`src/rtl/serial_adder.sv`:
```
// Bit-serial LSB-first adder: one full-adder cell (two half adders plus carry register).
// Optional subtract mode is enabled by defining SERIAL_ADDER_SUB_EN.
module serial_adder #(
  parameter int WIDTH = 8
) (
  input  logic             clk,
  input  logic             rst,
  input  logic             start,
  input  logic [WIDTH-1:0] a,
  input  logic [WIDTH-1:0] b,
`ifdef SERIAL_ADDER_SUB_EN
  input  logic             sub,
`endif
  output logic             in_ready,
  output logic             busy,
  output logic             out_valid,
  input  logic             out_ready,
  output logic [WIDTH-1:0] sum,
  output logic             carry_out
);

  localparam int CW = $clog2(WIDTH + 1);
  localparam logic [CW-1:0] LAST = CW'(WIDTH - 1);

  typedef enum logic [1:0] {IDLE, SHIFT, DONE} state_t;

  state_t           state;
  logic [WIDTH-1:0] a_sh;
  logic [WIDTH-1:0] b_sh;
  logic             c;
  logic [CW-1:0]    cnt;

  logic [WIDTH-1:0] load_b;
  logic             load_c;
  logic [1:0]       ha0;
  logic [1:0]       ha1;
  logic             sum_bit;
  logic             carry_nxt;
  logic [WIDTH-1:0] sum_nxt;

  // Returns {carry, sum} of a single half adder.
  function automatic logic [1:0] half_add(input logic x, input logic y);
    return {x & y, x ^ y};
  endfunction

`ifdef SERIAL_ADDER_SUB_EN
  // Two's-complement subtract: invert B and inject a carry-in of one.
  assign load_b = sub ? ~b : b;
  assign load_c = sub;
`else
  assign load_b = b;
  assign load_c = 1'b0;
`endif

  assign ha0       = half_add(a_sh[0], b_sh[0]);
  assign ha1       = half_add(ha0[0], c);
  assign sum_bit   = ha1[0];
  assign carry_nxt = ha0[1] | ha1[1];
  assign sum_nxt   = WIDTH'({sum_bit, sum} >> 1);

  assign in_ready  = (state == IDLE);
  assign busy      = (state == SHIFT) || (state == DONE);
  assign out_valid = (state == DONE);

  always_ff @(posedge clk or posedge rst) begin
    if (rst) begin
      state     <= IDLE;
      a_sh      <= '0;
      b_sh      <= '0;
      c         <= 1'b0;
      cnt       <= '0;
      sum       <= '0;
      carry_out <= 1'b0;
    end else begin
      case (state)
        IDLE: begin
          if (start) begin
            a_sh  <= a;
            b_sh  <= load_b;
            c     <= load_c;
            cnt   <= '0;
            state <= SHIFT;
          end
        end
        SHIFT: begin
          c    <= carry_nxt;
          sum  <= sum_nxt;
          a_sh <= a_sh >> 1;
          b_sh <= b_sh >> 1;
          cnt  <= cnt + CW'(1);
          if (cnt == LAST) begin
            carry_out <= carry_nxt;
            state     <= DONE;
          end
        end
        DONE: begin
          if (out_ready) state <= IDLE;
        end
        default: state <= IDLE;
      endcase
    end
  end

endmodule

```
`config.mk`:
```
export PLATFORM = ihp-sg13g2
export DESIGN_NAME = serial_adder
export DESIGN_NICKNAME = d
export VERILOG_FILES = /design/src/rtl/serial_adder.sv
export SDC_FILE = /design/constraint.sdc
export NUM_CORES = 1
export LEC_CHECK = 0
export BUFFER_PORTS_ARGS = -buffer_cell sg13g2_buf_4
export CORE_MARGIN = 30
export CORE_UTILIZATION = 45
export DETAILED_ROUTE_END_ITERATION = 12
export PLACE_DENSITY = 0.68
export SLEW_MARGIN = 5
export SYNTH_ARGS = -nofsm -noshare
export SYNTH_HDL_FRONTEND = slang
export SYNTH_SLANG_ARGS = --single-unit
```
`constraint.sdc`:
```
create_clock -name clk -period 1.4 [get_ports clk]
set_clock_uncertainty 0.05 [all_clocks]
set_input_delay 0.35 -clock clk [delete_from_list [all_inputs] [get_ports clk]]
set_output_delay 0.35 -clock clk [all_outputs]
set_load 0.02 [all_outputs]
```
==> results of run 1 <==
-- state kept, by name, summed over array words and instances (netlist names) --
register and cells:
sum 8, c 1, cnt 4, carry_out 1
b_sh 8, a_sh 8, state 2
-- layout by cell type (no fill, tap or decap), drive strengths merged --
cell type,netlist,layout
buf,6,50
mux2,38,38
dfrbpq,32,32
o21ai,11,11
nand2,6,6
nand3,5,5
nor2,5,5
inv,4,4
nand2b,2,2
or2,2,2
nor3,2,2
or3,1,1
a21oi,1,1
xor2,1,1
xnor2,1,1
a21o,1,1
-- worst max path at each step --
| stage | start | endpoint | slack, ps | cells after the start |
|---|---|---|---|---|
| after floorplan | rst | a_sh[0]$_DFFE_PP0P_ | 240 | 1 |
| after global placement | start | b_sh[2]$_DFFE_PP0P_ | 230 | 5 |
| after detailed placement | start | b_sh[6]$_DFFE_PP0P_ | 190 | 5 |
| after CTS | state[1]$_DFFE_PP0P_ | in_ready | 100 | 3 |
| after global routing | state[1]$_DFFE_PP0P_ | in_ready | 40 | 3 |
| final | state[1]$_DFFE_PP0P_ | in_ready | 120 | 3 |
-- stage by stage --
step | cell area [sq um] | utilization (%) | instances | worst slack, ps
6_report | 3315 | 56.39 | 162 | 122.3
3_3_place_gp | 3184 | 54.17 | 153 | 231.2
2_1_floorplan | 2763 | - | 118 | 238.1
3_5_place_dp | 3184 | 54.17 | 153 | 192.1
5_1_grt | 3315 | 56.39 | 162 | 39.28
4_1_cts | 3315 | 56.39 | 162 | 103.8
-- final cells by class --
class / count / area [sq um] / area share, %
multi-input combinational: 76 / 1036 / 31.25
timing repair buffer: 41 / 558.8 / 16.86
inverter: 4 / 21.77 / 0.6568
sequential: 32 / 1568 / 47.29
clock buffer: 9 / 130.6 / 3.941
-- layer usage --
metal	GRT usage, %	share of wire, %	up-vias
Metal1	-	-	534
Metal2	8.541	54	425
Metal4	0	0.34	0
Metal3	5.656	45	6
Metal5	0	0	-
-- logic make-up (layout without fill, tap and decap cells) --
family                 after synthesis  after routing  share of synthesized area (%)
AND/OR/NAND/NOR                     23             23                          7.091
buffers and inverters               10             54                          5.778
multiplexers                        38             38                          24.95
AO/OA/AOI/OAI                       13             13                          4.399
flip-flops                          32             32                          56.73
XOR/XNOR                             2              2                          1.051
-- power by group --
group,total (mW),internal [mW],switching (mW)
Clock,0.437,0.235,0.203
Combinational,1.20,0.751,0.448
Sequential,1.99,1.81,0.186
Total,3.63,2.79,0.837
-- worst max-delay path, delay by kind of cell (launching register included) --
kind,cells,cell delay [ps]
flip-flops,1,240
AND/OR/NAND/NOR,1,140
buffers and inverters,2,290
-- cell usage after synthesis --
master / instances
nand3_1: 5
inv_1: 4
dfrbpq_1: 32
mux2_1: 38
xor2_1: 1
nand2b_1: 2
nor2_2: 1
a21o_1: 1
nor2_1: 4
nor3_1: 2
or2_1: 2
a21oi_1: 1
or3_1: 1
o21ai_1: 11
buf_8: 3
xnor2_1: 1
buf_4: 1
buf_16: 1
nand2_1: 6
buf_1: 1
==> flow_metrics.tcl, run 1 <==
set metrics [dict create \
    start_util_pct 47.01 \
    worst_slew_pin_slew_ps 231.8 \
    min_to "state[1]$_DFFE_PP0P_" \
    vias 965 \
    period_needed_ps 1278 \
    r2r_start "state[1]$_DFFE_PP0P_" \
    overflow 0 \
    cts.sinks 32 \
    yosysUniqueCellTypes 20 \
    grt_pass1_wl_microns 7315 \
    syn_inst 118 \
    fill_cells 302 \
    wire_per_inst_microns 28.69 \
    taps 0 \
    cts_resized 0 \
    antenna_found_initial 0 \
    ys_top_cells_by_area "dfrbpq_1 57%, mux2_1 25%, o21ai_1 3.6%, buf_8 2.6%, buf_16 1.6%" \
    fmax_ghz 0.7827 \
    place_hpwl_microns 3679 \
    pwr_density_cell_mw_per_mm2 1095 \
    ys_warn_count 1 \
    critical_path.slowest_cell "dfrbpq_1" \
    cp-end-kind "output pin" \
    r2r_end "b_sh[3]$_DFFE_PP0P_" \
    drc 0 \
    htreeDepth 3 \
    grt_use_total_pct 3.471 \
    relSlewSlack_pct 90.76 \
    slew_viol_final 0 \
    clock_latency_ps 210 \
    hold_ws_ps 241.8 \
    period_share_pct 91.26 \
    drt-metal2-wl_microns 2525 \
    portBuffers 31 \
    synth_top_cell_by_area "dfrbpq_1" \
    drv_fanout 0 \
    vias_per_cell 5.957 \
    drive_above_1_share_pct 27.78 \
    clockBufferDepth 2 \
    cts_setup_buffers 0 \
    syn_nets 138 \
    placementRows 20 \
    clk_pin_slew_ps 40 \
    syn_area_sq_mm 0.002763 \
    synth-seq-cells 32 \
    route.metal3.wl_microns 2106 \
    io_pins 32 \
    ir_worst_vdd_uv 8876 \
    core_area_sq_mm 0.005879 \
    crit_path_max_fanout 8 \
    cts_tree "done" \
    area_growth_pct 19.96 \
    fin_total_pwr_mw 3.631 \
    ff2ff_setup_slack_ps 240 \
    routed_wl_microns 4648 \
    tns_ps 0 \
    die_h_microns 138.4 \
    synth.top_cell.area_share_pct 56.73 \
    grt_setup_unrepaired "false" \
    syn_area_per_cell_sq_um 23.42 \
    die_w_microns 138.4 \
    worstPathArrival_ps 880 \
    grt_max_degree 9 \
    path_class "reg2out" \
    setup.worst_path.start_class "flip-flop" \
    cts_inserted_buffers 9 \
    status "finished clean" \
    dr.pass1.iters 4 \
    place_congestion 0.5101 \
    drtIter0Drc 43 \
    cellLeakagePower_nw 185.8 \
    whs_path_depth 2 \
    setup_viol 0 \
    cts-hold-fix-buffers 0 \
    grt_pass1_vias 1078 \
    yosysSeqAreaShare_pct 56.73 \
    die_area_sq_mm 0.01914 \
    dr_wl_metal4_microns 16 \
    diodes 0 \
    fin_nets 184 \
    detail-route-antenna-nets 0 \
    ff2ff_path_depth 4 \
    cts_root_buf "buf_4" \
    crit_chain "buf_1 -> nor2_1 -> buf_4" \
    maxCapViolCount 0 \
    cpPeakStageDelay_ps 240 \
    worstHoldPathType "in2reg" \
    critPathRequiredTime_ps 1000 \
    hold_viol 0 \
    min_from "out_ready" \
]
Note: power is estimated with default switching activity, not from simulation.
==> run 2, diff against run 1 <==
--- a/config.mk
+++ b/config.mk
@@ -10,5 +10,7 @@
 export CORE_UTILIZATION = 45
 export DETAILED_ROUTE_END_ITERATION = 12
+export MAX_ROUTING_LAYER = Metal4
 export PLACE_DENSITY = 0.68
+export SETUP_SLACK_MARGIN = 0.2
 export SLEW_MARGIN = 5
 export SYNTH_ARGS = -nofsm -noshare
==> constraint.sdc (replaced) <==
create_clock -name clk -period 1.4 [get_ports clk]
set_clock_uncertainty 0.05 [all_clocks]
set_input_delay 0 -clock clk [delete_from_list [all_inputs] [get_ports clk]]
set_output_delay 0 -clock clk [all_outputs]
set_load 0.02 [all_outputs]
==> run 2 against run 1 <==
Sequential power barely moved. Die area unchanged. Critical endpoint is now a_sh[1]$_DFFE_PP0P_. Final cell count is 3.1% higher. Fmax up 13%. Largest cell class unchanged. Clock power hardly changed. Hold slack got worse by 220 ps. Highest routed layer unchanged.
==> flow_metrics.tcl, run 2 (synthesized netlist as in run 1, its figures left out) <==
set metrics [dict create \
    status "finished clean" \
    seqCellArea_sq_mm 0.001568 \
    antenna_found_initial 0 \
    drtIter0Drc 20 \
    hold_viol 0 \
    routed_wl_microns 4679 \
    core_area_sq_mm 0.005879 \
    cts.sinks 32 \
    overflow 0 \
    ir_worst_vdd_uv 6172 \
    cts_root_buf "buf_4" \
    crit_chain "nor2_2 -> or2_1 -> buf_1 -> mux2_1" \
    critical_path.slowest_cell "dfrbpq_1" \
    drv_fanout 0 \
    placed_cell_area_sq_mm 0.003148 \
    fin_nets 189 \
    hold_ws_ps 23.76 \
    grt_use_total_pct 4.904 \
    clock_latency_ps 220 \
    cts_tree "done" \
    critPathRequiredTime_ps 1450 \
    drive_above_1_share_pct 25.75 \
    fill_cells 312 \
    diodes 0 \
    slew_viol_final 0 \
    final_cells 167 \
    r2r_start "state[0]$_DFFE_PP0P_" \
    clockBufferDepth 2 \
    portBuffers 31 \
    place_congestion 0.6254 \
    period_needed_ps 1128 \
    path_class "reg2reg" \
    worst_slew_pin_slew_ps 233.7 \
    cpPeakStageDelay_ps 220 \
    die_area_sq_mm 0.01914 \
    crit_path_max_fanout 8 \
    placementRows 20 \
    setup.worst_path.start_class "flip-flop" \
    grt_setup_unrepaired "false" \
    taps 0 \
    top_regs "a_sh (8), b_sh (8), sum (8)" \
    period_share_pct 80.60 \
    clk_pin_slew_ps 40 \
    fmax_ghz 0.8863 \
    maxCapViolCount 0 \
    wire_per_inst_microns 28.02 \
    vias_per_cell 5.850 \
    final_common_cell "buf_4" \
    start_util_pct 47.01 \
    grt_pass1_wl_microns 7300 \
    drt-metal2-wl_microns 2541 \
    area_growth_pct 21.73 \
    route.metal3.wl_microns 2099 \
    place_hpwl_microns 3728 \
    placedCellCount 153 \
    tns_ps 0 \
    relSlewSlack_pct 90.68 \
    dr_wl_metal4_microns 38 \
    cp-end-kind "flip-flop" \
    grt_pass1_vias 1097 \
    min_from "b[4]" \
    startpoint "state[0]$_DFFE_PP0P_" \
    grt_max_degree 9 \
    io_pins 32 \
    setup_viol 0 \
    worstPathArrival_ps 1180 \
    most-common-layout-cells "40 x buf_4, 38 x mux2_1, 32 x dfrbpq_1" \
    cellLeakagePower_nw 180.9 \
    drc 0 \
    cpLargestDelayFamily "simple AND/OR/NAND/NOR gates" \
    dr.pass1.iters 4 \
    cts_inserted_buffers 9 \
    die_h_microns 138.4 \
    vias 977 \
    die_w_microns 138.4 \
    multi_input_area_sq_mm 0.001036 \
    detail-route-antenna-nets 0 \
    cts_setup_buffers 0 \
    crit_buf_inv 1 \
    final_cell_area_sq_mm 0.003364 \
    pwr_density_cell_mw_per_mm2 1074 \
    worstHoldPathType "in2reg" \
    htreeDepth 3 \
]
[run 2: final timing paths]
check                                            to  slack (ps)  cells after the start
worst max-delay path            a_sh[1]$_DFFE_PP0P_         270                      4
worst min-delay path            b_sh[4]$_DFFE_PP0P_          20                      3
worst max register to register  a_sh[1]$_DFFE_PP0P_         270                      4
worst min register to register  b_sh[7]$_DFFE_PP0P_         250                      2
max in group asynchronous       b_sh[5]$_DFFE_PP0P_         940                      3
min in group asynchronous        sum[2]$_DFFE_PP0P_          60                      2
[run 2: layout make-up]
cell class / instances / area share (%)
sequential: 32 / 46.60
multi-input combinational: 76 / 30.80
timing repair buffer: 46 / 18.07
clock buffer: 9 / 3.883
inverter: 4 / 0.6472
[run 2: what timing repair did]
| item | 4_1_cts | 5_1_grt |
|---|---|---|
| setup endpoints to repair | 0 | 9 |
| endpoints found under the hold margin | 3 | 0 |
| resized for setup | 0 | 2 |
| hold buffers | 5 | 0 |
[run 2: layer usage]
layer	track usage (%)	part of all wire, %
Metal2	8.471	54
Metal4	0	0.81
Metal5	-	0
Metal3	5.947	45
[run 2: per-stage QoR]
| stage | setup slack (ps) | power [mW] | util, % |
|---|---|---|---|
| floorplan | 498.8 | 2.925 | - |
| global placement | 293.2 | 3.154 | 53.55 |
| detailed placement | 251.8 | 3.192 | 53.55 |
| CTS | 245.1 | 3.643 | 57.16 |
| global route | 212.4 | 3.793 | 57.22 |
| finish | 271.7 | 3.612 | 57.22 |
[run 2: power by group]
part           internal, mW  total (mW)  switching, mW
combinational         0.728        1.19          0.457
sequential             1.81        1.99          0.182
clock                 0.234       0.436          0.201
total                  2.77        3.61          0.840
[run 2: tightest hold or removal path, cell delays in order]
cell	delay, ps
buf_4	60
mux2_1	80
mux2_1	80
==> run 3, diff against run 2 <==
- PLACE_DENSITY: 0.68 -> 0.71
- clock period: 1.4 -> 1 ns (I/O delays scaled with it)
==> run 3 against run 2 <==
Via count grew 8.3%. Fmax rose by 26%. Worst setup slack got worse by 170 ps.
==> flow_metrics.tcl, run 3 (synthesized netlist as in run 1, its figures left out) <==
set metrics [dict create \
    grt_setup_unrepaired "true" \
    crit_path_max_fanout 4 \
    pwr_density_cell_mw_per_mm2 1493 \
    core_area_sq_mm 0.005879 \
    crit_chain "buf_8 -> nor2_2 -> or2_2 -> buf_2 -> mux2_1" \
    area_growth_pct 34.67 \
    min_from "b[6]" \
    clkPwrFrac_pct 12.9 \
    final_cell_area_sq_mm 0.003721 \
    detail-route-antenna-nets 0 \
    p_int_mw 4.267 \
    hold_ws_ps 22.35 \
    htreeDepth 3 \
    placementRows 20 \
    whs_path_depth 3 \
    die_area_sq_mm 0.01914 \
    overflow 0 \
    ff2ff_path_depth 5 \
    top_regs "a_sh (8), b_sh (8), sum (8)" \
    cts_tree "done" \
    diodes 0 \
    cts_root_buf "buf_4" \
    relSlewSlack_pct 90.96 \
    grt_pass1_wl_microns 7855 \
    cpPeakStageDelay_ps 220 \
    grt_pass1_vias 1202 \
    die_h_microns 138.4 \
    seq_power_share_pct 50.1 \
    wire_per_inst_microns 26.59 \
    antenna_found_initial 0 \
    ff2ff_setup_slack_ps 100 \
    r2r_end "a_sh[6]$_DFFE_PP0P_" \
    setup_viol 0 \
    cellLeakagePower_nw 169.1 \
    setup_slack_ps 101.5 \
    cp-end-kind "flip-flop" \
    critPathRequiredTime_ps 1050 \
    period_share_pct 89.85 \
    drtIter0Drc 43 \
    fmax_ghz 1.113 \
    portBuffers 31 \
    cts.sinks 32 \
    grt_max_degree 9 \
    vias 1058 \
    fill_cells 280 \
    io_pins 32 \
    clk_pin_slew_ps 40 \
    worst_slew_pin_slew_ps 226.6 \
    vias_per_cell 5.568 \
    tns_ps 0 \
    drive_above_1_share_pct 34.21 \
    clock_latency_ps 220 \
    die_w_microns 138.4 \
    drv_fanout 0 \
    seqCellArea_sq_mm 0.001575 \
    place_worst_setup_slack_ps 8.654 \
    r2r_start "state[0]$_DFFE_PP0P_" \
    period_needed_ps 898.5 \
    path_class "reg2reg" \
    place_hpwl_microns 3732 \
    final_common_cell "buf_4" \
    critical_path.slowest_cell "dfrbpq_2" \
    grt_use_total_pct 5.260 \
    status "finished clean" \
    dr.pass1.iters 4 \
    taps 0 \
    worstPathArrival_ps 950 \
    min_to "b_sh[6]$_DFFE_PP0P_" \
    cpLargestDelayFamily "flip-flops" \
    power_switching_mw 1.287 \
    clockBufferDepth 2 \
    placed_cell_area_sq_mm 0.003195 \
    most-common-layout-cells "39 x buf_4, 38 x mux2_1, 28 x dfrbpq_1" \
    place_congestion 0.6199 \
    routed_wl_microns 5053 \
    hold_viol 0 \
    crit_buf_inv 2 \
    worstHoldPathType "in2reg" \
    fin_nets 205 \
    multi_input_area_sq_mm 0.001058 \
    drc 0 \
    ir_worst_vdd_uv 10780 \
    slew_viol_final 0 \
    setup.worst_path.start_class "flip-flop" \
    maxCapViolCount 0 \
    swShare_pct 23.17 \
    p_comb_share_pct 37.0 \
    cts_inserted_buffers 9 \
    start_util_pct 47.01 \
]
-- run 3: changes by cell type in the layout (fill, tap and decap cells not counted), moves of 2 or more --
| cell | previous run | this run |
|---|---|---|
| buf_1 | 8 | 20 |
| buf_8 | 0 | 10 |
| dfrbpq_1 | 32 | 28 |
| dfrbpq_2 | 0 | 4 |
| nand2_1 | 6 | 3 |
| nand2_2 | 0 | 3 |
| buf_2 | 2 | 4 |
-- run 3: tightest hold or removal path, cell delays in order --
cell	delay [ps]
buf_4	60
mux2_1	80
mux2_1	80
-- run 3: worst max path at each step --
stage                               from                   to  depth (start not counted)
floorplan           state[0]$_DFFE_PP0P_  a_sh[0]$_DFFE_PP0P_                          5
global placement    state[1]$_DFFE_PP0P_  a_sh[0]$_DFFE_PP0P_                          4
detailed placement  state[1]$_DFFE_PP0P_  a_sh[3]$_DFFE_PP0P_                          4
CTS                 state[1]$_DFFE_PP0P_  b_sh[4]$_DFFE_PP0P_                          4
global route        state[0]$_DFFE_PP0P_  a_sh[6]$_DFFE_PP0P_                          5
finish              state[0]$_DFFE_PP0P_  a_sh[6]$_DFFE_PP0P_                          5
-- run 3: power groups by stage --
| stage | clock network [mW] | logic [mW] | registers [mW] |
|---|---|---|---|
| after CTS | 0.732 | 1.97 | 2.78 |
| after global placement | 0 | 1.67 | 2.78 |
| final | 0.714 | 2.06 | 2.79 |
| after global routing | 0.801 | 2.20 | 2.84 |
| after floorplan | 0 | 1.37 | 2.83 |
| after detailed placement | 0 | 1.71 | 2.80 |
-- run 3: final cells by class --
cell class	count	area share [%]
timing repair buffer	62	23.74
sequential	32	42.32
inverter	4	0.6338
multi-input combinational	76	28.43
clock buffer	16	4.876
-- run 3: stage by stage --
stage / utilization, % / cells / power (mW)
CTS: 61.36 / 185 / 5.479
floorplan: - / 118 / 4.197
global placement: 54.35 / 158 / 4.444
finish: 63.30 / 190 / 5.555
detailed placement: 54.35 / 158 / 4.506
global route: 63.30 / 190 / 5.839
-- run 3: repair_timing --
action                                  4_1_cts  5_1_grt
hold endpoints to repair                      6        0
hold buffers                                  5        0
setup buffers                                 6        5
endpoints found under the setup margin       32       35
pin swaps                                     4        6
resized for setup                            21       13
-- run 3: routing by layer --
layer	global-route usage (%)	wire (microns)
Metal3	5.928	2204
Metal5	-	0
Metal2	9.662	2827
Metal4	0	21
